`src/rtl/aesl_deadlock_block_reporter.sv`:
```
// aesl_deadlock_block_reporter: counts consecutive kernel-blocked cycles and reports a one-shot deadlock snapshot
module aesl_deadlock_block_reporter #(
  parameter int AXIS_W = 2,
  parameter int INST_W = 2,
  parameter int THRESH = 16
) (
  input  logic              kernel_monitor_clock,
  input  logic              kernel_monitor_reset,
  input  logic              enable,
  input  logic              kernel_block,
  input  logic [AXIS_W-1:0] axis_block_sigs,
  input  logic [INST_W-1:0] inst_idle_sigs,
  output logic              report_valid,
  input  logic              report_ready,
  output logic [AXIS_W-1:0] report_axis,
  output logic [INST_W-1:0] report_idle,
  output logic [31:0]       report_time,
  output logic [15:0]       block_cnt,
  output logic              deadlock
);
  typedef enum logic [1:0] {IDLE, COUNT, REPORT, HALT} state_t;
  localparam logic [15:0] TH    = 16'(THRESH);
  localparam logic [15:0] TH_M1 = 16'(THRESH - 1);
  state_t            r_state, w_state_nxt;
  logic [15:0]       r_cnt, w_cnt_nxt;
  logic [31:0]       r_cycle;
  logic [AXIS_W-1:0] r_axis;
  logic [INST_W-1:0] r_idle;
  logic [31:0]       r_time;
  logic              r_dead;
  logic              w_cap;
  always_comb begin
    w_state_nxt = r_state;
    w_cnt_nxt   = r_cnt;
    w_cap       = 1'b0;
    case (r_state)
      IDLE: begin
        w_state_nxt = (enable && kernel_block) ? COUNT : IDLE;
        w_cnt_nxt   = (enable && kernel_block) ? 16'd1 : 16'd0;
      end
      COUNT: begin
        if (!enable || !kernel_block) begin
          w_state_nxt = IDLE;
          w_cnt_nxt   = 16'd0;
        end else if (r_cnt == TH_M1) begin
          w_state_nxt = REPORT;
          w_cnt_nxt   = TH;
          w_cap       = 1'b1;
        end else begin
          w_cnt_nxt = r_cnt + 16'd1;
        end
      end
      REPORT: begin
        w_state_nxt = report_ready ? HALT : REPORT;
        w_cnt_nxt   = TH;
      end
      default: w_cnt_nxt = TH;
    endcase
  end
  always_ff @(posedge kernel_monitor_clock) begin
    if (kernel_monitor_reset) begin
      r_state <= IDLE;
      r_cnt   <= '0;
      r_cycle <= '0;
      r_axis  <= '0;
      r_idle  <= '0;
      r_time  <= '0;
      r_dead  <= 1'b0;
    end else begin
      r_state <= w_state_nxt;
      r_cnt   <= w_cnt_nxt;
      r_cycle <= r_cycle + 32'd1;
      if (w_cap) begin
        r_axis <= axis_block_sigs;
        r_idle <= inst_idle_sigs;
        r_time <= r_cycle;
        r_dead <= 1'b1;
      end
    end
  end
  assign report_valid = (r_state == REPORT);
  assign report_axis  = r_axis;
  assign report_idle  = r_idle;
  assign report_time  = r_time;
  assign block_cnt    = r_cnt;
  assign deadlock     = r_dead;
endmodule

```
`config.mk`:
```
export PLATFORM = ihp-sg13g2
export DESIGN_NAME = aesl_deadlock_block_reporter
export DESIGN_NICKNAME = d
export VERILOG_FILES = /design/src/rtl/aesl_deadlock_block_reporter.sv
export SDC_FILE = /design/constraint.sdc
export NUM_CORES = 1
export LEC_CHECK = 0
export ABC_AREA = 0
export BUFFER_PORTS_ARGS = -buffer_cell sg13g2_buf_1
export CELL_PAD_IN_SITES_DETAIL_PLACEMENT = 2
export CELL_PAD_IN_SITES_GLOBAL_PLACEMENT = 2
export CORE_ASPECT_RATIO = 2
export CORE_MARGIN = 25
export CORE_UTILIZATION = 43
export CTS_CLUSTER_SIZE = 5
export DETAILED_ROUTE_END_ITERATION = 16
export PLACE_DENSITY_LB_ADDON = 0.1
export SLEW_MARGIN = 10
export SYNTH_ARGS = -nofsm -noshare
export SYNTH_HDL_FRONTEND = slang
export SYNTH_SLANG_ARGS = --single-unit
```
`constraint.sdc`:
```
create_clock -name kernel_monitor_clock -period 3.4 [get_ports kernel_monitor_clock]
set_input_delay 0.34 -clock kernel_monitor_clock [delete_from_list [all_inputs] [get_ports kernel_monitor_clock]]
set_output_delay 0.34 -clock kernel_monitor_clock [all_outputs]
set_load 0.02 [all_outputs]
```
`ihp-sg13g2_excerpts/config.mk`:
```
# Excerpt of ihp-sg13g2/config.mk
# A value set with ?= is a default, which the design's own settings replace.
export DONT_USE_CELLS += \
sg13g2_lgcp_1 \
sg13g2_sighold \
sg13g2_slgcp_1 \
sg13g2_dfrbp_2
export CORE_MARGIN ?= 17.5
export PLACE_DENSITY ?= 0.65
export MIN_ROUTING_LAYER    ?= Metal2
export MAX_ROUTING_LAYER    ?= Metal5
```
`ihp-sg13g2_excerpts/tech.lef`:
```
# Excerpt of ihp-sg13g2/lef/sg13g2_tech.lef
LAYER Metal2
  TYPE ROUTING ;
  DIRECTION VERTICAL ;
  PITCH 0.48 ;
  WIDTH 0.20 ;
END Metal2
LAYER Metal3
  TYPE ROUTING ;
  DIRECTION HORIZONTAL ;
  PITCH 0.42 ;
  WIDTH 0.20 ;
END Metal3
LAYER Metal4
  TYPE ROUTING ;
  DIRECTION VERTICAL ;
  PITCH 0.48 ;
  WIDTH 0.20 ;
END Metal4
LAYER Metal5
  TYPE ROUTING ;
  DIRECTION HORIZONTAL ;
  PITCH 0.42 ;
  WIDTH 0.20 ;
END Metal5
# Excerpt of ihp-sg13g2/lef/sg13g2_stdcell.lef
SITE CoreSite
  CLASS CORE ;
  SIZE 0.48 BY 3.78 ;
END CoreSite
```
`ihp-sg13g2_excerpts/setRC.tcl`:
```
# Excerpt of ihp-sg13g2/setRC.tcl
# kohm/um and pF/um, for estimates until the routed wires are extracted.
set_layer_rc -layer Metal2 -resistance 2.53519E-03 -capacitance 1.69121E-04
set_layer_rc -layer Metal3 -resistance 1.54329E-03 -capacitance 1.82832E-04
set_layer_rc -layer Metal4 -resistance 6.31424E-04 -capacitance 1.66454E-04
set_layer_rc -layer Metal5 -resistance 6.84051E-04 -capacitance 8.57431E-05
set_wire_rc -signal -resistance 2.07259E-03 -capacitance 1.73072E-04
set_wire_rc -clock -resistance 2.48603E-03 -capacitance 1.44812E-04
```
`ihp-sg13g2_excerpts/cells.lib`:
```
/* Parts of the Liberty data used for synthesis and timing (excerpt, values as in the source).
   Cells: for some kinds of gate, the type with the most instances after synthesis of the first run.
   It also covers part of the worst setup path after synthesis of the first run. Some of that path's
   arcs have their delay table, in full. Everything else is left out. */
/* ihp-sg13g2/lib/sg13g2_stdcell_typ_1p20V_25C.lib */
library (sg13g2_stdcell_typ_1p20V_25C) {
  delay_model : table_lookup;
  capacitive_load_unit (1,pf);
  leakage_power_unit : "1pW";
  time_unit : "1ns";
  voltage_unit : "1V";
  input_threshold_pct_fall : 50;
  input_threshold_pct_rise : 50;
  nom_temperature : 25;
  nom_voltage : 1.2;
  output_threshold_pct_fall : 50;
  output_threshold_pct_rise : 50;
  slew_lower_threshold_pct_fall : 20;
  slew_lower_threshold_pct_rise : 20;
  slew_upper_threshold_pct_fall : 80;
  slew_upper_threshold_pct_rise : 80;
  operating_conditions (sg13g2_stdcell_typ_1p20V_25C) {
    process : 1;
    temperature : 25;
    voltage : 1.2;
  }
  lu_table_template (TIMING_DELAY_7x7ds1) {
    variable_1 : input_net_transition;
    variable_2 : total_output_net_capacitance;
  }
  cell (sg13g2_a21oi_1) {
    area : 9.072;
    cell_leakage_power : 114.477;
    pin (Y) {
      direction : "output";
      function : "!((A1*A2)+B1)";
      max_capacitance : 0.3;
    }
    pin (A1) {
      direction : "input";
      capacitance : 0.00301392;
      rise_capacitance : 0.00298592;
      fall_capacitance : 0.00304192;
    }
    pin (A2) {
      direction : "input";
      capacitance : 0.00304949;
      rise_capacitance : 0.00309582;
      fall_capacitance : 0.00300316;
    }
    pin (B1) {
      direction : "input";
      capacitance : 0.00287829;
      rise_capacitance : 0.0029488;
      fall_capacitance : 0.00280779;
    }
  }
  cell (sg13g2_buf_16) {
    area : 45.36;
    pin (X) {
      direction : "output";
      function : "A";
      max_capacitance : 4.8;
      timing () {
        related_pin : "A";
        timing_sense : positive_unate;
        timing_type : combinational;
        cell_rise (TIMING_DELAY_7x7ds1) {
          index_1 ("0.0186, 0.0966, 0.174, 0.3294, 0.6408, 1.263, 2.5074");
          index_2 ("0.001, 0.3744, 0.624, 1.0368, 1.728, 2.88, 4.8");
          values ( \
            "0.0559696, 0.129942, 0.174003, 0.246122, 0.366899, 0.567565, 0.901839", \
            "0.09361, 0.168776, 0.212744, 0.284899, 0.405533, 0.606663, 0.940961", \
            "0.118026, 0.195208, 0.238981, 0.311206, 0.431669, 0.632459, 0.966917", \
            "0.153532, 0.234971, 0.278392, 0.350112, 0.470125, 0.670778, 1.00496", \
            "0.20233, 0.294003, 0.336776, 0.408536, 0.527923, 0.72739, 1.06152", \
            "0.267844, 0.375442, 0.419163, 0.490642, 0.60992, 0.808407, 1.14129", \
            "0.357741, 0.487835, 0.534002, 0.609052, 0.728364, 0.926306, 1.25873" \
          );
        }
      }
    }
    pin (A) {
      direction : "input";
      capacitance : 0.0170499;
      rise_capacitance : 0.0173358;
      fall_capacitance : 0.016764;
    }
  }
  cell (sg13g2_dfrbpq_1) {
    area : 48.9888;
    cell_leakage_power : 510.516;
    pin (Q) {
      direction : "output";
      function : "IQ";
      max_capacitance : 0.3;
      timing () {
        related_pin : "CLK";
        timing_sense : non_unate;
        timing_type : rising_edge;
        cell_rise (TIMING_DELAY_7x7ds1) {
          index_1 ("0.0186, 0.0966, 0.174, 0.3294, 0.6408, 1.263, 2.5074");
          index_2 ("0.001, 0.0234, 0.039, 0.0648, 0.108, 0.18, 0.3");
          values ( \
            "0.156312, 0.221556, 0.264872, 0.336742, 0.456284, 0.655461, 0.98727", \
            "0.193883, 0.259702, 0.303134, 0.374646, 0.494267, 0.693571, 1.02603", \
            "0.219552, 0.28525, 0.328671, 0.400172, 0.519756, 0.718981, 1.05283", \
            "0.258003, 0.323679, 0.367198, 0.438686, 0.558207, 0.75734, 1.0894", \
            "0.313349, 0.378983, 0.422406, 0.494019, 0.613563, 0.812697, 1.14462", \
            "0.389671, 0.455303, 0.498808, 0.570266, 0.689911, 0.889149, 1.22102", \
            "0.492522, 0.55849, 0.601935, 0.673454, 0.793027, 0.992345, 1.32417" \
          );
        }
      }
    }
    pin (CLK) {
      direction : "input";
      capacitance : 0.00276968;
      rise_capacitance : 0.00296935;
      fall_capacitance : 0.00253673;
    }
    pin (D) {
      direction : "input";
      capacitance : 0.00141962;
      rise_capacitance : 0.00140953;
      fall_capacitance : 0.00142972;
    }
    pin (RESET_B) {
      direction : "input";
      capacitance : 0.00508666;
      rise_capacitance : 0.00509659;
      fall_capacitance : 0.00507838;
    }
    ff (IQ,IQN) {
      clear : "RESET_B'";
      clocked_on : "CLK";
      next_state : "D";
    }
  }
  cell (sg13g2_mux2_1) {
    area : 18.144;
    cell_leakage_power : 246.339;
    pin (X) {
      direction : "output";
      function : "(!S*A0)+(S*A1)";
      max_capacitance : 0.3;
    }
    pin (A0) {
      direction : "input";
      capacitance : 0.00278055;
      rise_capacitance : 0.00282301;
      fall_capacitance : 0.00273808;
    }
    pin (A1) {
      direction : "input";
      capacitance : 0.00288461;
      rise_capacitance : 0.0029269;
      fall_capacitance : 0.00284232;
    }
    pin (S) {
      direction : "input";
      capacitance : 0.00505031;
      rise_capacitance : 0.00509659;
      fall_capacitance : 0.00500403;
    }
  }
  cell (sg13g2_nor2b_1) {
    area : 9.072;
    cell_leakage_power : 130.258;
    pin (Y) {
      direction : "output";
      function : "!(A+!B_N)";
      max_capacitance : 0.3;
    }
    pin (A) {
      direction : "input";
      capacitance : 0.00292348;
      rise_capacitance : 0.00299738;
      fall_capacitance : 0.00284958;
    }
    pin (B_N) {
      direction : "input";
      capacitance : 0.00226593;
      rise_capacitance : 0.00229613;
      fall_capacitance : 0.00223574;
    }
  }
}
```
# Use of the excerpt's cells after synthesis of the first run
synth_cell_usage:
  columns: ["cell_type", "n", "total_area_um2"]
  rows:
  - ["dfrbpq_1", 87, 4262.0]
  - ["nor2b_1", 66, 598.8]
  - ["mux2_1", 51, 925.3]
  - ["a21oi_1", 16, 145.2]
  - ["buf_16", 3, 136.1]
  - ["other types (26)", 207, 2041.2]
  - ["total", 430, 8108.6]

# Slew, load and delay along the worst setup path after synthesis of the first run
# OpenSTA, ideal clock, no wires.
synth_path_start:
  kind: "register to register"
  launch_clock_arrival_ns: 0.0000
synth_path_arcs:
  columns: ["cell_type", "arc", "edges", "input_slew_ns", "load_cap_pF", "cell_delay_ns"]
  rows:
  - ["dfrbpq_1", "CLK -> Q", "rise -> rise", 0.0000, 0.0370, 0.2500]
  - ["and4_1", "B -> X", "rise -> rise", 0.1574, 0.0087, 0.2046]
  - ["buf_8", "A -> X", "rise -> rise", 0.0625, 0.0236, 0.0861]
  - ["nand4_1", "D -> Y", "rise -> fall", 0.0272, 0.0105, 0.1616]
  - ["nor2_2", "B -> Y", "fall -> rise", 0.1608, 0.0087, 0.0935]
  - ["buf_8", "A -> X", "rise -> rise", 0.0774, 0.0724, 0.1126]
  - ["buf_16", "A -> X", "rise -> rise", 0.0509, 0.0510, 0.0815]
  - ["mux2_1", "S -> X", "rise -> fall", 0.0280, 0.0014, 0.1439]
synth_path_end:
  arrival_ns: 1.1340
  required_time_ns: 3.2782
  setup_slack_ns: 2.1442

==> flow_summary.rst, run 1 <==
.. list-table::
   :header-rows: 1

   * - Metric
     - Value
   * - Result of the run
     - finished, violations left
   * - Failing checks
     - max-fanout violations
   * - Unrepaired setup endpoints after global routing
     - no
   * - Total track usage
     - 0.0668
   * - Headroom to the max-slew limit
     - 0.833
   * - Hold Crit Class
     - in2reg
   * - MaxCap Viol Count
     - 0
   * - Cell with the most instances after synthesis
     - sg13g2_dfrbpq_1
   * - # diodes
     - 0
   * - Hold_buf cts
     - 0
   * - IO buf count
     - between 60 and 70
   * - Detailed-routing iteration count for the pre-antenna-repair pass
     - 5
   * - Clk Tree Root Cell
     - sg13g2_buf_8
   * - Placed instance count
     - roughly 570
   * - Mapped cell area
     - around 8100 µm²
   * - CP Launch Type
     - flip-flop
   * - Max-fanout violation count
     - 1
   * - Drt via density
     - around 5.5
   * - Total Negative Setup Slacks
     - 0 ps
   * - Initial Util
     - 0.445
   * - Total number of vias
     - roughly 3,300
   * - Leading cell types by total area after synthesis
     - sg13g2_dfrbpq_1 53%, sg13g2_mux2_1 11%, sg13g2_nor2b_1 7.4%
   * - Post-DP HPWL
     - around 13 mm
   * - Post-route fraction of the period consumed by the critical path
     - 0.604
   * - Clock insertion delay at the later pin of the skew report
     - roughly 300 ps
   * - Number of design rule violations left after detail routing
     - 0
   * - Most area-hungry cell type in the Yosys netlist
     - sg13g2_dfrbpq_1
   * - Ratio of total power to cell area
     - 254 nW/µm²
   * - VDD IR-drop max
     - 2.62 mV
   * - FP Rows
     - 50
   * - Share of layout cells above drive strength 1
     - 0.0368
   * - Well tap count
     - 0
   * - Worst-margin pin slew
     - roughly 420 ps
   * - Fin worst setup slack
     - between 1000 and 1500 ps
   * - Floorplan Core Area
     - between 15,000 and 20,000 µm²
   * - Number of global-route vias before repair
     - 3,728
   * - CTS tree
     - built
   * - Routed length on Metal4
     - 88 µm
   * - Max Root-Sink Buffers
     - 2
   * - Top cell type's share of synthesized area
     - 0.526
   * - WP data arrival
     - about 2200 ps
   * - P_leak
     - between 500 and 600 nW
   * - Startpoint of the most critical hold path
     - kernel_block
   * - Number of distinct standard cells referenced by the synthesized netlist
     - 31
   * - Max Transition Viols Final
     - 0
   * - Final setup viols
     - 0
   * - DRT Metal2 WL
     - 10.4 mm
   * - Post-synthesis area per instance
     - approximately 19 µm²
   * - GR Overflow Total
     - 0
   * - H-tree level count
     - 4
   * - Metal3 wire length
     - 6.17 mm
   * - Fin cells
     - between 500 and 600
   * - Instance area at placement
     - about 8900 µm²
   * - Number of synthesis warnings
     - 1
   * - Post-place setup slack
     - roughly 1400 ps
   * - Clock net sink count
     - just under 90
   * - Placer's final routability congestion estimate
     - approximately 0.52
   * - Cells after Synth
     - 430
   * - Average detailed-routed wire length per instance
     - 27.8 µm
   * - Minimum clock period after layout
     - ~2100 ps
   * - Total CTS buffers
     - 17
   * - Worst endpoint required time
     - ~3600 ps
   * - Area growth from synthesis to layout
     - 20.1%
   * - Critical Path Sink Type
     - flip-flop
   * - Number of gates given a new drive strength after cts
     - 0
   * - Kind of critical path
     - reg2reg
   * - Clock-pin slew of the registers on the worst-case setup and hold paths
     - roughly 30 ps
   * - Total length of routed wires
     - roughly 17 mm
   * - Final standard cell utilization of the core
     - 0.534
   * - Iteration-0 DRC Markers
     - ~160
   * - Final Hold Viols
     - 0
   * - Final setup skew
     - 4.11 ps
   * - Design Power
     - 2.47 mW
   * - Final hold slack
     - 250 ps
   * - RR Startpoint
     - block_cnt[0]
   * - Maximum operating frequency
     - just under 500 MHz
   * - Residual antenna-violating net count after detailed routing
     - 0
   * - Die width
     - between 100 and 150 µm
   * - Top cells by count, synth
     - 87 x sg13g2_dfrbpq_1, 66 x sg13g2_nor2b_1, 51 x sg13g2_mux2_1
   * - Global-route wire length before repair
     - 26.3 mm
   * - Die height
     - roughly 240 µm
   * - Sequential fraction of the synthesis area
     - 0.526
   * - # IOs
     - 63
   * - Setup bufs post-CTS
     - 0
   * - Area of the die
     - ~36,000 µm²
   * - Critical Path Start
     - block_cnt[0]
   * - Post-route standard cell area excluding fillers
     - a little under 10,000 µm²
   * - Synthesis-stage register bit count
     - 87
   * - Maximum fanout encountered on the critical timing path
     - 7
   * - Largest net degree at the start of global routing
     - 17
   * - Most instantiated flip-flop cell in the synthesis netlist
     - sg13g2_dfrbpq_1
   * - Number of antenna violations at the first check in global routing
     - 0
   * - Final-stage net count
     - 600
final cells by class:
| class | count | area [µm²] |
|---|---|---|
| repair buffers | 88 | 639 |
| flip-flops and latches | 87 | 4260 |
| inverters | 11 | 59.9 |
| clock inverters | 9 | 49.0 |
| tie cells | 87 | 631 |
| fillers | 1123 | 8500 |
| clock buffers | 17 | 749 |
| multi-input cells | 299 | 3350 |
report_power, final:
group          internal [mW]  switching (mW)
sequential              1.39         0.00348
clock                  0.711           0.325
combinational        0.00943          0.0299
total                   2.11           0.359
metal layers:
metal,up-vias,track usage,share of wire
Metal1,1766,-,-
Metal5,-,0,0
Metal2,1531,0.197,0.62
Metal4,0,0.000904,0.0053
Metal3,12,0.0842,0.37
flip-flops by register name, indices dropped and copies added, names as in the netlist:
| name | flops |
|---|---|
| block_cnt | 16 |
| deadlock | 1 |
| r_cycle | 32 |
| r_state | 2 |
| report_axis | 2 |
| report_idle | 2 |
| report_time | 32 |
logic make-up (layout without fill, tap and decap cells):
logic type	Yosys count	after routing	synth area share
buf+inv	43	125	0.0604
other cells	1	87	0.000895
flops	87	87	0.526
xor+xnor	19	19	0.0340
mux	51	51	0.114
compound gates	29	29	0.0324
simple gates	200	200	0.232
worst paths after layout:
| path | slack, ps | to | cells after the start |
|---|---|---|---|
| worst max-delay path | 1350 | report_time[16] | 7 |
| worst max register to register | 1350 | report_time[16] | 7 |
| worst min register to register | 300 | deadlock | 2 |
| worst min-delay path | 250 | block_cnt[0] | 2 |
layout by cell type, fill, tap and decap left out:
master / Yosys / final
sg13g2_buf_1: 16 / 88
sg13g2_dfrbpq_1: 87 / 87
sg13g2_tiehi: 1 / 87
sg13g2_nor2b_1: 66 / 66
sg13g2_mux2_1: 51 / 51
sg13g2_nor2_1: 42 / 42
sg13g2_inv_1: 11 / 20
sg13g2_a21oi_1: 16 / 16
sg13g2_buf_16: 3 / 16
sg13g2_nand2_1: 14 / 14
sg13g2_o21ai_1: 13 / 13
sg13g2_xor2_1: 13 / 13
sg13g2_nand3_1: 12 / 12
sg13g2_nand4_1: 12 / 12
sg13g2_or3_1: 11 / 11
sg13g2_nor4_1: 9 / 9
sg13g2_nor3_1: 8 / 8
sg13g2_and4_1: 6 / 6
sg13g2_and2_1: 6 / 6
sg13g2_xnor2_1: 6 / 6
sg13g2_and3_1: 4 / 4
sg13g2_or2_1: 3 / 3
sg13g2_nor4_2: 2 / 2
sg13g2_nor2_2: 1 / 1
sg13g2_or4_1: 1 / 1
sg13g2_and4_2: 1 / 1
sg13g2_nor3_2: 1 / 1
sg13g2_nand2b_1: 1 / 1
sg13g2_buf_8: 3 / 1
critical path: stages (launching register included):
cell and delay, ps:
sg13g2_dfrbpq_1 240, sg13g2_and4_1 290, sg13g2_nand4_1 280, sg13g2_nor2_2 250, sg13g2_buf_1 210, sg13g2_buf_1 200, sg13g2_buf_1 240, sg13g2_mux2_1 220
Note: power is estimated with default switching activity, not from simulation.
==> run 2: changes to the inputs <==
ABC_AREA = 1   (was 0)
CORE_UTILIZATION = 37   (was 43)
clock period = 1.9 ns   (was 3.4 ns; I/O delays follow)
==> flow_summary.rst, run 2 <==
.. list-table::
   :header-rows: 1

   * - Metric
     - Value
   * - Iteration-0 DRC Markers
     - 115 (-26%)
   * - Routed length on Metal4
     - 219 µm (+150%)
   * - Area growth from synthesis to layout
     - 31.2%
   * - Mapped cell area
     - 6890 µm² (-15%)
   * - Instance area at placement
     - 8120 µm² (-9.2%)
   * - Metal3 wire length
     - 5.08 mm (-18%)
   * - Cell with the most instances after synthesis
     - sg13g2_dfrbpq_1
   * - Top cells by count, synth
     - 87 x sg13g2_dfrbpq_1, 73 x sg13g2_inv_1, 51 x sg13g2_nor2_1
   * - Max Root-Sink Buffers
     - 2 (unchanged)
   * - Post-synthesis area per instance
     - 16.5 µm² (-12%)
   * - Sequential fraction of the synthesis area
     - 0.619 (+0.0930)
   * - Clock insertion delay at the later pin of the skew report
     - 300 ps (about the same)
   * - DRT Metal2 WL
     - 9.44 mm (-9.1%)
   * - Top Usage Layer GRT
     - Metal2
   * - Fin cells
     - 622 (+4.0%)
   * - Final setup skew
     - 4.81 ps (+0.699 ps)
   * - Die height
     - 243 µm (-0.50%)
   * - Most area-hungry cell type in the Yosys netlist
     - sg13g2_dfrbpq_1
   * - Maximum fanout encountered on the critical timing path
     - 4 (-3)
   * - Hold Crit Class
     - in2reg
   * - Initial Util
     - 0.380 (-0.0650)
   * - Most common cell after layout, fill and taps aside
     - sg13g2_buf_1
   * - Result of the run
     - finished, violations left
   * - Clk Tree Root Cell
     - sg13g2_buf_8
   * - H-tree level count
     - 4 (unchanged)
   * - Maximum operating frequency
     - 558 MHz (+14%)
   * - Total track usage
     - 0.0596 (-0.00729)
   * - Clock net sink count
     - 87 (unchanged)
   * - Critical path cell sequence
     - nand2_2, nor3_2, nand4_1, nor3_2, nand4_1, nor3_2, nand4_1, buf_2, nor3_2, buf_2, nand3_1, nand2_1, a21oi_2
   * - Failing checks
     - max-fanout violations
   * - Number of global-route vias before repair
     - 3,359 (-9.9%)
   * - Headroom to the max-slew limit
     - 0.886 (+0.0529)
   * - Die width
     - 146 µm (-0.42%)
   * - Clock-pin slew of the registers on the worst-case setup and hold paths
     - 30 ps (about the same)
   * - Max Transition Viols Final
     - 0 (unchanged)
   * - Leading cell types by total area after synthesis
     - sg13g2_dfrbpq_1 62%, sg13g2_o21ai_1 5.9%, sg13g2_a21oi_1 5.8%
   * - Highest-delay cell along the critical path
     - sg13g2_dfrbpq_2
   * - Placed instance count
     - 587 (+2.6%)
   * - FP Rows
     - 50 (unchanged)
   * - Final-stage net count
     - 624 (+4.0%)
   * - Worst Reg-to-Reg Cells
     - 13 (+6)
   * - Max-fanout violation count
     - 1 (unchanged)
   * - Average detailed-routed wire length per instance
     - 23.7 µm (-15%)
   * - Well tap count
     - 0 (unchanged)
   * - Total CTS buffers
     - 17 (unchanged)
   * - Synthesis-stage register bit count
     - 87 (unchanged)
   * - Total length of routed wires
     - 14.7 mm (-11%)
   * - Post-route standard cell area excluding fillers
     - 9040 µm² (-7.2%)
   * - Number of design rule violations left after detail routing
     - 0 (unchanged)
   * - Startpoint of the most critical hold path
     - enable
   * - Final Hold Viols
     - 0 (unchanged)
   * - IO buf count
     - 62 (unchanged)
   * - Global-route wire length before repair
     - 23.3 mm (-11%)
   * - Largest net degree at the start of global routing
     - 17 (unchanged)
   * - Worst-margin pin slew
     - 285 ps (-133 ps)
   * - Post-route fraction of the period consumed by the critical path
     - 0.944 (+0.340)
   * - RR Startpoint
     - r_cycle[0]
   * - Worst endpoint required time
     - 2080 ps (-1490 ps)
   * - WP data arrival
     - 1970 ps (-260 ps)
   * - Most frequent cell on the critical path
     - sg13g2_nor3_2
   * - Top library cells by usage in the layout, fill and taps aside
     - 107 x sg13g2_buf_1, 87 x sg13g2_tiehi, 83 x sg13g2_dfrbpq_1
   * - Cells after Synth
     - 417 (-3.0%)
   * - CTS tree
     - built
   * - Post-DP HPWL
     - 11.8 mm (-11%)
   * - Total Negative Setup Slacks
     - 0 ps (unchanged)
   * - Metal3 Use GR
     - 0.0724 (-0.0118)
   * - VDD IR-drop max
     - 7.19 mV (+170%)
   * - Placer's final routability congestion estimate
     - 0.521 (-0.76%)
   * - Minimum setup slack among reg-to-reg paths
     - 110 ps (-1240 ps)
   * - End of the worst hold path
     - block_cnt[0]
   * - Share of layout cells above drive strength 1
     - 0.0691 (+0.0323)
   * - Residual antenna-violating net count after detailed routing
     - 0 (unchanged)
   * - Top cell type's share of synthesized area
     - 0.619 (+0.0930)
   * - CP Launch Type
     - flip-flop
   * - Number of antenna violations at the first check in global routing
     - 0 (unchanged)
   * - Final setup viols
     - 0 (unchanged)
   * - Drt via density
     - 4.96 (-10%)
   * - MaxCap Viol Count
     - 0 (unchanged)
   * - Critical register-to-register path endpoint
     - r_cycle[29]
   * - Area of the die
     - 35,600 µm² (-0.92%)
   * - Largest stage delay, worst path
     - 190 ps (-100 ps)
   * - Hold_buf cts
     - 0 (unchanged)
   * - # IOs
     - 63 (unchanged)
   * - Number of synthesis warnings
     - 1 (unchanged)
   * - Metal2 global-route usage
     - 0.179 (-0.0177)
   * - Ratio of total power to cell area
     - 489 nW/µm² (+93%)
   * - Number of distinct standard cells referenced by the synthesized netlist
     - 22 (-29%)
   * - Design Power
     - 4.42 mW (+79%)
   * - Total number of vias
     - 3,088 (-6.7%)
   * - GR Overflow Total
     - 0 (unchanged)
   * - Floorplan Core Area
     - 18,100 µm² (-0.50%)
   * - # diodes
     - 0 (unchanged)
   * - Critical Path Sink Type
     - flip-flop
   * - P_leak
     - 590 nW (+4.7%)
   * - Kind of critical path
     - reg2reg
   * - Cell count of the worst hold path
     - 3 (+1)
   * - Metal4 usage
     - 0.000651 (-0.000254)
   * - Minimum clock period after layout
     - 1790 ps (-259 ps)
   * - Detailed-routing iteration count for the pre-antenna-repair pass
     - 4 (-1)
   * - Most instantiated flip-flop cell in the synthesis netlist
     - sg13g2_dfrbpq_1
   * - Unrepaired setup endpoints after global routing
     - yes
## run 2: kinds of logic (layout without fill, tap and decap cells)
kind of cell    after synthesis  count (layout)  synth area share
compound gates               90              90             0.119
buf+inv                      90             209            0.0772
flops                        87              87             0.619
other cells                   1              87           0.00105
simple gates                149             149             0.184
## run 2: worst max path at each step
stage | from | slack, ps | endpoint | cells after the start
after floorplan | r_cycle[2] | 100 | r_cycle[31] | 11
after global placement | block_cnt[0] | 40 | block_cnt[15] | 18
after detailed placement | block_cnt[0] | -80 | block_cnt[15] | 18
after CTS | block_cnt[0] | 4 | block_cnt[14] | 18
after global routing | r_cycle[0] | -90 | r_cycle[29] | 13
final | r_cycle[0] | 110 | r_cycle[29] | 13
## run 2: area by class of cell
type	instances	area [µm²]
Fill cell	1200	9100
Sequential cell	87	4270
Multi-Input combinational cell	239	2130
Timing Repair Buffer	109	795
Clock buffer	17	749
Tie cell	87	631
Inverter	74	415
Clock inverter	9	49.0
## run 2: critical path, delay by kind of cell, from the launching register on
| family | cells | cell delay, ps |
|---|---|---|
| compound gates | 1 | 40 |
| buf+inv | 2 | 250 |
| simple gates | 10 | 1190 |
| flops | 1 | 190 |
## run 2: what timing repair did
item	4_1_cts	5_1_grt
endpoints found under the setup margin	2	11
pin swaps	0	5
resized for setup	3	14
setup buffers	0	9
## run 2: stage by stage
stage	hold WS (ps)	utilization	setup WS [ps]
after floorplan	273	-	102
after global placement	274	0.448	40.9
after detailed placement	279	0.448	-80.7
after CTS	76.3	0.492	4.39
after global routing	95.7	0.498	-92.4
final	94.2	0.498	107
## run 2: report_power, final
group	switching (mW)	total [mW]	internal, mW
Combinational	0.0542	0.0692	0.0150
Clock	0.590	1.86	1.27
Sequential	0.00432	2.49	2.49
## run 2: routing by layer
| metal | share of wire | up-vias |
|---|---|---|
| Metal5 | 0 | - |
| Metal1 | - | 1735 |
| Metal4 | 0.015 | 0 |
| Metal3 | 0.34 | 19 |
| Metal2 | 0.64 | 1334 |
==> run 3: changes to the inputs <==
ABC_AREA = not set   (was 1)
CORE_UTILIZATION = 40   (was 37)
==> flow_summary.rst, run 3 (same netlist as run 1, synthesis figures left out) <==
.. list-table::
   :header-rows: 1

   * - Metric
     - Value
   * - RR Startpoint
     - block_cnt[0]
   * - Post-route standard cell area excluding fillers
     - 9790 µm² (+8.2%)
   * - Die height
     - 251 µm (+3.4%)
   * - Minimum setup slack among reg-to-reg paths
     - 280 ps (+180 ps)
   * - DRT Metal2 WL
     - 9.56 mm (+1.2%)
   * - Number of global-route vias before repair
     - 3,602 (+7.2%)
   * - Layout fillers
     - 1,274 (+6.2%)
   * - WP data arrival
     - 1790 ps (-180 ps)
   * - Total number of vias
     - 3,289 (+6.5%)
   * - Maximum operating frequency
     - 618 MHz (+11%)
   * - Final setup skew
     - 6.78 ps (+1.97 ps)
   * - GR Overflow Total
     - 0 (unchanged)
   * - Number of design rule violations left after detail routing
     - 0 (unchanged)
   * - Kind of critical path
     - reg2reg
   * - Total track usage
     - 0.0604 (+0.000792)
   * - Final-stage net count
     - 605 (-3.0%)
   * - Ratio of total power to cell area
     - 453 nW/µm² (-7.5%)
   * - Drt via density
     - 5.45 (+9.9%)
   * - Residual antenna-violating net count after detailed routing
     - 0 (unchanged)
   * - Area of combinational cells with multiple inputs
     - 3350 µm² (+57%)
   * - Worst Reg-to-Reg Cells
     - 6 (-7)
   * - Initial Util
     - 0.413 (+0.0335)
   * - Final Hold Viols
     - 0 (unchanged)
   * - CTS tree
     - built
   * - Area of the die
     - 37,900 µm² (+6.4%)
   * - Iteration-0 DRC Markers
     - 175 (+52%)
   * - Cell count of the worst hold path
     - 2 (-1)
   * - Fin worst setup slack
     - 282 ps (+175 ps)
   * - IO buf count
     - 62 (unchanged)
   * - Critical Path Sink Type
     - flip-flop
   * - Die width
     - 151 µm (+2.9%)
   * - Worst-margin pin slew
     - 493 ps (+207 ps)
   * - Maximum fanout encountered on the critical timing path
     - 8 (+4)
   * - Share of layout cells above drive strength 1
     - 0.0415 (-0.0277)
   * - Minimum clock period after layout
     - 1620 ps (-175 ps)
   * - Instance area at placement
     - 8990 µm² (+11%)
   * - Max Root-Sink Buffers
     - 2 (unchanged)
   * - Floorplan Core Area
     - 19,600 µm² (+8.2%)
   * - Detailed-routing iteration count for the pre-antenna-repair pass
     - 4 (unchanged)
   * - Number of gates given a new drive strength after cts
     - 0 (-3)
   * - Placer's final routability congestion estimate
     - 0.516 (-0.79%)
   * - Metal3 wire length
     - 6.38 mm (+26%)
   * - Post-place setup slack
     - 281 ps (+361 ps)
   * - Well tap count
     - 0 (unchanged)
   * - Global-route wire length before repair
     - 25.0 mm (+7.2%)
   * - # IOs
     - 63 (unchanged)
   * - Max-fanout violation count
     - 1 (unchanged)
   * - CP Launch Type
     - flip-flop
   * - Total Negative Setup Slacks
     - 0 ps (unchanged)
   * - H-tree level count
     - 4 (unchanged)
   * - Clock net sink count
     - 87 (unchanged)
   * - Setup bufs post-CTS
     - 0 (unchanged)
   * - FF+latch area
     - 4260 µm² (-0.17%)
   * - Critical Path Start
     - block_cnt[0]
   * - Max Transition Viols Final
     - 0 (unchanged)
   * - Post-route fraction of the period consumed by the critical path
     - 0.851 (-0.0923)
   * - # diodes
     - 0 (unchanged)
   * - Hold Crit Class
     - in2reg
   * - Unrepaired setup endpoints after global routing
     - no
   * - Critical register-to-register path endpoint
     - report_time[29]
   * - Clock-pin slew of the registers on the worst-case setup and hold paths
     - 30 ps (about the same)
   * - Total CTS buffers
     - 17 (unchanged)
   * - VDD IR-drop max
     - 4.81 mV (-33%)
   * - Most common cell after layout, fill and taps aside
     - sg13g2_buf_1
   * - Top library cells by usage in the layout, fill and taps aside
     - 90 x sg13g2_buf_1, 87 x sg13g2_dfrbpq_1, 87 x sg13g2_tiehi
   * - Failing checks
     - max-fanout violations
   * - Routed length on Metal4
     - 208 µm (-5.0%)
   * - Average detailed-routed wire length per instance
     - 26.8 µm (+13%)
   * - FP Rows
     - 52 (+4.0%)
   * - Number of antenna violations at the first check in global routing
     - 0 (unchanged)
   * - Largest net degree at the start of global routing
     - 17 (unchanged)
   * - Area growth from synthesis to layout
     - 20.7%
   * - Headroom to the max-slew limit
     - 0.804 (-0.0827)
   * - Final setup viols
     - 0 (unchanged)
   * - Post-DP HPWL
     - 12.9 mm (+9.3%)
   * - CP endpoint
     - report_time[29]
   * - Total length of routed wires
     - 16.1 mm (+9.6%)
   * - Result of the run
     - finished, violations left
   * - Worst endpoint required time
     - 2070 ps (about the same)
   * - Clk Tree Root Cell
     - sg13g2_buf_8
   * - Hold_buf cts
     - 0 (unchanged)
   * - P_leak
     - 640 nW (+8.5%)
   * - Clock insertion delay at the later pin of the skew report
     - 300 ps (about the same)
   * - MaxCap Viol Count
     - 0 (unchanged)
[run 3: worst min-delay path by stage]
stage	slack, ps	from	to
2_1_floorplan	280	r_state[1]	r_state[0]
3_3_place_gp	290	r_state[1]	r_state[0]
3_5_place_dp	300	deadlock	deadlock
4_1_cts	90	kernel_block	block_cnt[0]
5_1_grt	110	kernel_block	block_cnt[0]
6_report	100	kernel_block	block_cnt[0]
[run 3: critical path: stages, from the launching register on]
cell and delay [ps]:
sg13g2_dfrbpq_1 230, sg13g2_and4_1 290, sg13g2_nand4_1 240, sg13g2_nor2_2 190, sg13g2_buf_4 180, sg13g2_buf_2 170
sg13g2_mux2_1 190
[run 3: layout make-up]
cell class                 count  area share
tie                           87      0.0645
clock inverter                 9     0.00501
inverter                      11     0.00612
sequential                    87       0.435
timing repair buffer          93      0.0701
multi-input combinational    299       0.342
clock buffer                  17      0.0766
[run 3: power breakdown]
group / internal, mW / switching (mW) / total (mW)
sequential: 2.49 / 0.00552 / 2.49
combinational: 0.0178 / 0.0531 / 0.0710
clock: 1.27 / 0.593 / 1.87
total: 3.78 / 0.652 / 4.43
[run 3: stage by stage]
| stage | std cells | power (mW) | utilization | hold slack (ps) |
|---|---|---|---|---|
| 3_3_place_gp | 577 | 2.58 | 0.458 | 294 |
| 5_1_grt | 603 | 4.55 | 0.499 | 106 |
| 2_1_floorplan | 516 | 2.56 | - | 277 |
| 4_1_cts | 603 | 4.47 | 0.499 | 91.7 |
| 3_5_place_dp | 577 | 2.58 | 0.458 | 302 |
| 6_report | 603 | 4.43 | 0.499 | 105 |
[run 3: metal layers]
layer	share of wire	vias to the layer above	global-route usage
Metal5	0	-	0
Metal4	0.013	0	0.000485
Metal1	-	1787	-
Metal3	0.40	26	0.0816
Metal2	0.59	1476	0.169
